===== src/rtl/keypoint_serializer.sv =====
// Reads packed keypoints from BRAM after detection completes and emits a framed byte stream:
// 0xA5, count[15:8], count[7:0], two bytes per keypoint (MSB first), 0x5A.
module keypoint_serializer #(
   parameter int DIMENSION    = 64,
   parameter int READ_LATENCY = 2,
   parameter int ADDR_W       = $clog2(DIMENSION * DIMENSION),
   parameter int KEY_W        = 2 * $clog2(DIMENSION) + 1
) (
   input  logic              clk,
   input  logic              rst_in,
   input  logic              start,
   input  logic [ADDR_W-1:0] key_count,
   output logic [ADDR_W-1:0] key_read_addr,
   input  logic [KEY_W-1:0]  key_read_data,
   output logic [7:0]        byte_out,
   output logic              byte_valid,
   input  logic              byte_ready,
   output logic              busy,
   output logic              done
);

   localparam int WAIT_W = $clog2(READ_LATENCY + 2);

   typedef enum logic [3:0] {
      S_IDLE, S_HDR, S_CNT_HI, S_CNT_LO, S_FETCH, S_KEY_HI, S_KEY_LO, S_TRL, S_DONE
   } state_t;

   state_t            state, state_next;
   logic [ADDR_W-1:0] count_q;
   logic [ADDR_W-1:0] idx_q;
   logic [ADDR_W-1:0] idx_next;
   logic [WAIT_W-1:0] wait_q;
   logic [15:0]       key_q;
   logic [15:0]       count16;
   logic              xfer;
   logic              fetch_ready;

   assign count16     = 16'(count_q);
   assign idx_next    = idx_q + ADDR_W'(1);
   assign xfer        = byte_valid && byte_ready;
   assign fetch_ready = (wait_q == WAIT_W'(READ_LATENCY));

   // NOTE: sequential state uses non-blocking assignments so every register samples pre-edge values.
   always_ff @(posedge clk) begin
      if (rst_in) state <= S_IDLE;
      else        state <= state_next;
   end

   // NOTE: every output gets a default first so no path through the case infers a latch.
   always_comb begin
      state_next = state;
      byte_out   = 8'h00;
      byte_valid = 1'b0;
      busy       = 1'b0;
      done       = 1'b0;
      unique case (state)
         S_IDLE: if (start) state_next = S_HDR;
         S_HDR: begin
            busy = 1'b1; byte_valid = 1'b1; byte_out = 8'hA5;
            if (byte_ready) state_next = S_CNT_HI;
         end
         S_CNT_HI: begin
            busy = 1'b1; byte_valid = 1'b1; byte_out = count16[15:8];
            if (byte_ready) state_next = S_CNT_LO;
         end
         S_CNT_LO: begin
            busy = 1'b1; byte_valid = 1'b1; byte_out = count16[7:0];
            if (byte_ready) state_next = (count_q != '0) ? S_FETCH : S_TRL;
         end
         S_FETCH: begin
            busy = 1'b1;
            if (fetch_ready) state_next = S_KEY_HI;
         end
         S_KEY_HI: begin
            busy = 1'b1; byte_valid = 1'b1; byte_out = key_q[15:8];
            if (byte_ready) state_next = S_KEY_LO;
         end
         S_KEY_LO: begin
            busy = 1'b1; byte_valid = 1'b1; byte_out = key_q[7:0];
            if (byte_ready) state_next = (idx_next == count_q) ? S_TRL : S_FETCH;
         end
         S_TRL: begin
            busy = 1'b1; byte_valid = 1'b1; byte_out = 8'h5A;
            if (byte_ready) state_next = S_DONE;
         end
         S_DONE: begin
            done = 1'b1;
            if (!start) state_next = S_IDLE;
         end
         default: state_next = S_IDLE;
      endcase
   end

   // The read address is loaded on entry to FETCH so it is on the BRAM port for the whole wait.
   always_ff @(posedge clk) begin
      if (rst_in) begin
         count_q       <= '0;
         idx_q         <= '0;
         wait_q        <= '0;
         key_q         <= '0;
         key_read_addr <= '0;
      end else begin
         unique case (state)
            S_IDLE: if (start) begin
               count_q <= key_count;
               idx_q   <= '0;
            end
            S_CNT_LO: if (xfer && count_q != '0) begin
               key_read_addr <= idx_q;
               wait_q        <= '0;
            end
            S_FETCH: begin
               if (fetch_ready) begin
                  key_q  <= 16'(key_read_data);
                  wait_q <= '0;
               end else begin
                  wait_q <= wait_q + WAIT_W'(1);
               end
            end
            S_KEY_LO: if (xfer) begin
               idx_q <= idx_next;
               if (idx_next != count_q) begin
                  key_read_addr <= idx_next;
                  wait_q        <= '0;
               end
            end
            default: ;
         endcase
      end
   end

endmodule


===== config.mk =====
export PLATFORM = asap7
export DESIGN_NAME = keypoint_serializer
export DESIGN_NICKNAME = d
export VERILOG_FILES = /design/src/rtl/keypoint_serializer.sv
export SDC_FILE = /design/constraint.sdc
export NUM_CORES = 1
export LEC_CHECK = 0
export BUFFER_PORTS_ARGS = -buffer_cell BUFx3_ASAP7_75t_R
export CORE_AREA = 1.5 1.5 10.8 13.2
export CORNER = BC
export CTS_CLUSTER_DIAMETER = 50
export CTS_CLUSTER_SIZE = 24
export DETAILED_ROUTE_END_ITERATION = 16
export DIE_AREA = 0 0 12.3 14.7
export PLACE_DENSITY = 0.72
export SLEW_MARGIN = 20
export SYNTH_ARGS = -nofsm -noshare
export SYNTH_HDL_FRONTEND = slang
export SYNTH_SLANG_ARGS = --single-unit

===== constraint.sdc =====
# times in ps, capacitances in fF
create_clock -name clk -period 390 [get_ports clk]
set_input_delay 39 -clock clk [delete_from_list [all_inputs] [get_ports clk]]
set_output_delay 39 -clock clk [all_outputs]
set_load 0.5 [all_outputs]

==> qor.csv <==
metric;value;unit
kind of critical path;flip-flop to output port;
final critical path time including I/O delays and setup;345;ps
distinct cell type count after synthesis;34;
RSZ-0062 raised after global routing;no;
remaining global-route overflow;0;
number of vias per cell;6.98;
overall global routing resource usage;7.00;%
detailed placer's ending HPWL;773;um
detailed-routed wire length on M3;528;um
Post-route DRC;0;
Horiz. Die Dim;12.3;um
clock net sink count;55;
Clock Skews;3.41;ps
result of the run;finished clean;
type of the tightest min-delay check;primary input to flip-flop;
worst flop-to-flop path endpoint;key_read_addr[6];
data arrival time of the critical path;306;ps
synthesized instance count;419;
FF+latch count, synth;55;
Final Max Tran Viols;0;
setup slack after layout;45.5;ps
leading cell type in the layout, fill and taps excluded;BUFx3_ASAP7_75t_R;
residual antenna-violating net count after detailed routing;0;
total wire length;1040;um
wire length on M2;406;um
register-to-register setup slack;59;ps
post-synthesis sequential area ratio;31.0;%
M4 Routed Length;73;um
static power due to leakage;37.8;nW
FMAX;2900;MHz
TNS Setup;0;ps
htree depth;2;
number of buffers inserted by hold repair at cts;0;
input/output buffers;51;
max-capacitance violation count;0;
tightest slew margin relative to the limit;48.6;%
number of nets in the layout;475;
setup-violating endpoint count in the final report;0;
row count;42;
worst setup slack before clock tree synthesis;56.5;ps
Core Area;105;um^2
last weighted congestion value of the routability-driven placer;0.553;
post-CTS setup repair buffer count;0;
Iteration-0 DRC Markers;74;
Endpoint, Worst Hold;key_q[6];
Crit. End Element;output port;
clock transition at the register clock pins on the worst setup and hold paths after CTS;23;ps
TritonCTS clock tree;done;
initial standard-cell utilization of the core;49.2;%
commonest non-fill, non-tap cells in the layout;BUFx3_ASAP7_75t_R, DFFHQNx1_ASAP7_75t_R, NAND2x1_ASAP7_75t_R, INVx1_ASAP7_75t_R, OA211x2_ASAP7_75t_R;
number of warnings issued by yosys;1;
post-cts repair resize count;0;
final cell count without fillers;531;
actual transition at the worst max-transition pin;164;ps
number of primary I/O pins;52;
path depth of the worst reg2reg path;8;
proportion of layout cells with a drive suffix above 1;38.0;%
hold path depth;2;
startpoint types;flip-flop;
clock buffers created by TritonCTS;5;
crit-path max FO;18;
number of global-route vias before repair;3389;
pin count of the biggest net entering global routing;29;
via count;3706;
die area;181;um^2
clock root cell;BUFx4_ASAP7_75t_R;
Antenna diodes;0;
peak ir drop on the vdd network;0.00456;V
worst-skew pair later-pin latency;46;ps
power per standard cell area;13700;mW/mm^2
area added between synthesis and finish;10.6;%
Hold Crit Start;key_read_data[6];
Avg WL per Cell;1.95;um
required arrival time at the worst endpoint;351;ps
net count of the mapped netlist;448;
first-pass GRT wire length;1660;um
Avg Cell Area, Syn;0.124;um^2
detailed-router iteration count before antenna repair;4;
final number of hold-violating endpoints;0;
worst reg2reg path startpoint;idx_q[1];
clock tree buffer depth;2;
Chip Height;14.7;um
# placed instances;523;
cell area after synthesis;51.8;um^2
final cycle utilization of the critical path;88.3;%
-- worst max-delay path, cell delays in order, from the launching register on --
cell and delay [ps]:
DFFHQNx1_ASAP7_75t_R 79, INVx1_ASAP7_75t_R 35, OR4x1_ASAP7_75t_R 76, OA22x2_ASAP7_75t_R 36, AND3x1_ASAP7_75t_R 13, INVx1_ASAP7_75t_R 6, BUFx3_ASAP7_75t_R 11
-- Yosys cell counts --
library cell | instances | area [um^2]
XNOR2x2_ASAP7_75t_R | 13 | 2.08
OR3x1_ASAP7_75t_R | 23 | 2.01
AO21x2_ASAP7_75t_R | 1 | 0.102
NOR2x1_ASAP7_75t_R | 19 | 1.66
NAND2x1_ASAP7_75t_R | 48 | 4.20
OR4x1_ASAP7_75t_R | 8 | 0.816
OA211x2_ASAP7_75t_R | 32 | 3.73
AO21x1_ASAP7_75t_R | 24 | 2.10
OA222x2_ASAP7_75t_R | 1 | 0.175
DFFHQNx1_ASAP7_75t_R | 55 | 16.0
OA22x2_ASAP7_75t_R | 13 | 1.90
OAI22x1_ASAP7_75t_R | 6 | 0.875
INVx1_ASAP7_75t_R | 38 | 1.66
AOI21x1_ASAP7_75t_R | 18 | 2.10
OR2x2_ASAP7_75t_R | 4 | 0.350
BUFx2_ASAP7_75t_R | 31 | 2.26
AND2x2_ASAP7_75t_R | 10 | 0.875
XNOR2x1_ASAP7_75t_R | 2 | 0.350
OR3x4_ASAP7_75t_R | 1 | 0.131
NOR3x1_ASAP7_75t_R | 2 | 0.321
OR3x2_ASAP7_75t_R | 3 | 0.306
AND3x1_ASAP7_75t_R | 14 | 1.22
AO32x1_ASAP7_75t_R | 2 | 0.233
AND5x1_ASAP7_75t_R | 3 | 0.350
AND5x2_ASAP7_75t_R | 1 | 0.292
BUFx4f_ASAP7_75t_R | 1 | 0.117
AND4x1_ASAP7_75t_R | 9 | 0.919
OA21x2_ASAP7_75t_R | 16 | 1.63
OAI21x1_ASAP7_75t_R | 5 | 0.583
BUFx6f_ASAP7_75t_R | 5 | 0.729
BUFx3_ASAP7_75t_R | 2 | 0.175
OR5x1_ASAP7_75t_R | 1 | 0.117
XOR2x2_ASAP7_75t_R | 7 | 1.12
OA221x2_ASAP7_75t_R | 1 | 0.233
-- layer usage --
layer	track usage [%]	part of all wire, %	vias up
M6	0	0	0
M2	15.2	39	2004
M1	-	-	1500
M3	14.5	51	178
M5	1.89	2.8	0
M7	0	0	-
M4	2.26	7.0	24
-- where the power goes --
| group | internal, mW | switching, mW | total, mW | leakage (nW) |
|---|---|---|---|---|
| sequential | 0.262 | 0.0519 | 0.314 | 9.02 |
| clock | 0.0709 | 0.0727 | 0.144 | 0.978 |
| combinational | 0.182 | 0.144 | 0.326 | 27.8 |
| total | 0.514 | 0.269 | 0.783 | 37.8 |
-- kinds of logic (layout without fill, tap and decap cells) --
logic type / after synthesis / count (layout) / synth area share (%)
AO/OA/AOI/OAI: 119 / 119 / 26.4
XOR/XNOR: 22 / 22 / 6.87
buffers and inverters: 77 / 105 / 9.55
flip-flops: 55 / 55 / 31.0
AND/OR/NAND/NOR: 146 / 146 / 26.2
-- cell type report --
type / instances / area [um^2]
fill: 576 / 48.1
sequential: 55 / 16.0
timing repair buffer: 59 / 5.16
tap: 84 / 2.45
clock inverter: 1 / 0.117
inverter: 38 / 1.66
multi-input combinational: 287 / 30.8
clock buffer: 7 / 1.02
-- worst max path at each step --
stage,slack (ps),endpoint,from,cells after the start
global route,36,byte_out[1],state[3],6
floorplan,109,state[0],idx_q[4],10
detailed placement,57,key_read_addr[6],idx_q[1],8
global placement,61,key_read_addr[6],idx_q[1],8
finish,45,byte_out[1],state[3],6
CTS,49,byte_out[1],state[3],6
-- flip-flops by register name, summed over array words and instances, names as in the netlist --
register / cells
key_q: 13
count_q: 12
idx_q: 12
key_read_addr: 12
state: 4
wait_q: 2
-- per-stage QoR --
step	utilization, %	power [mW]	area, um^2	hold WS (ps)
3_5_place_dp	53.3	0.647	56.1	45.3
6_report	54.3	0.783	57.2	10.0
4_1_cts	54.3	0.785	57.2	9.42
2_1_floorplan	-	0.588	51.8	44.4
3_3_place_gp	53.3	0.645	56.1	45.0
5_1_grt	54.3	0.807	57.2	7.92
(Power assumes the default switching activity.)
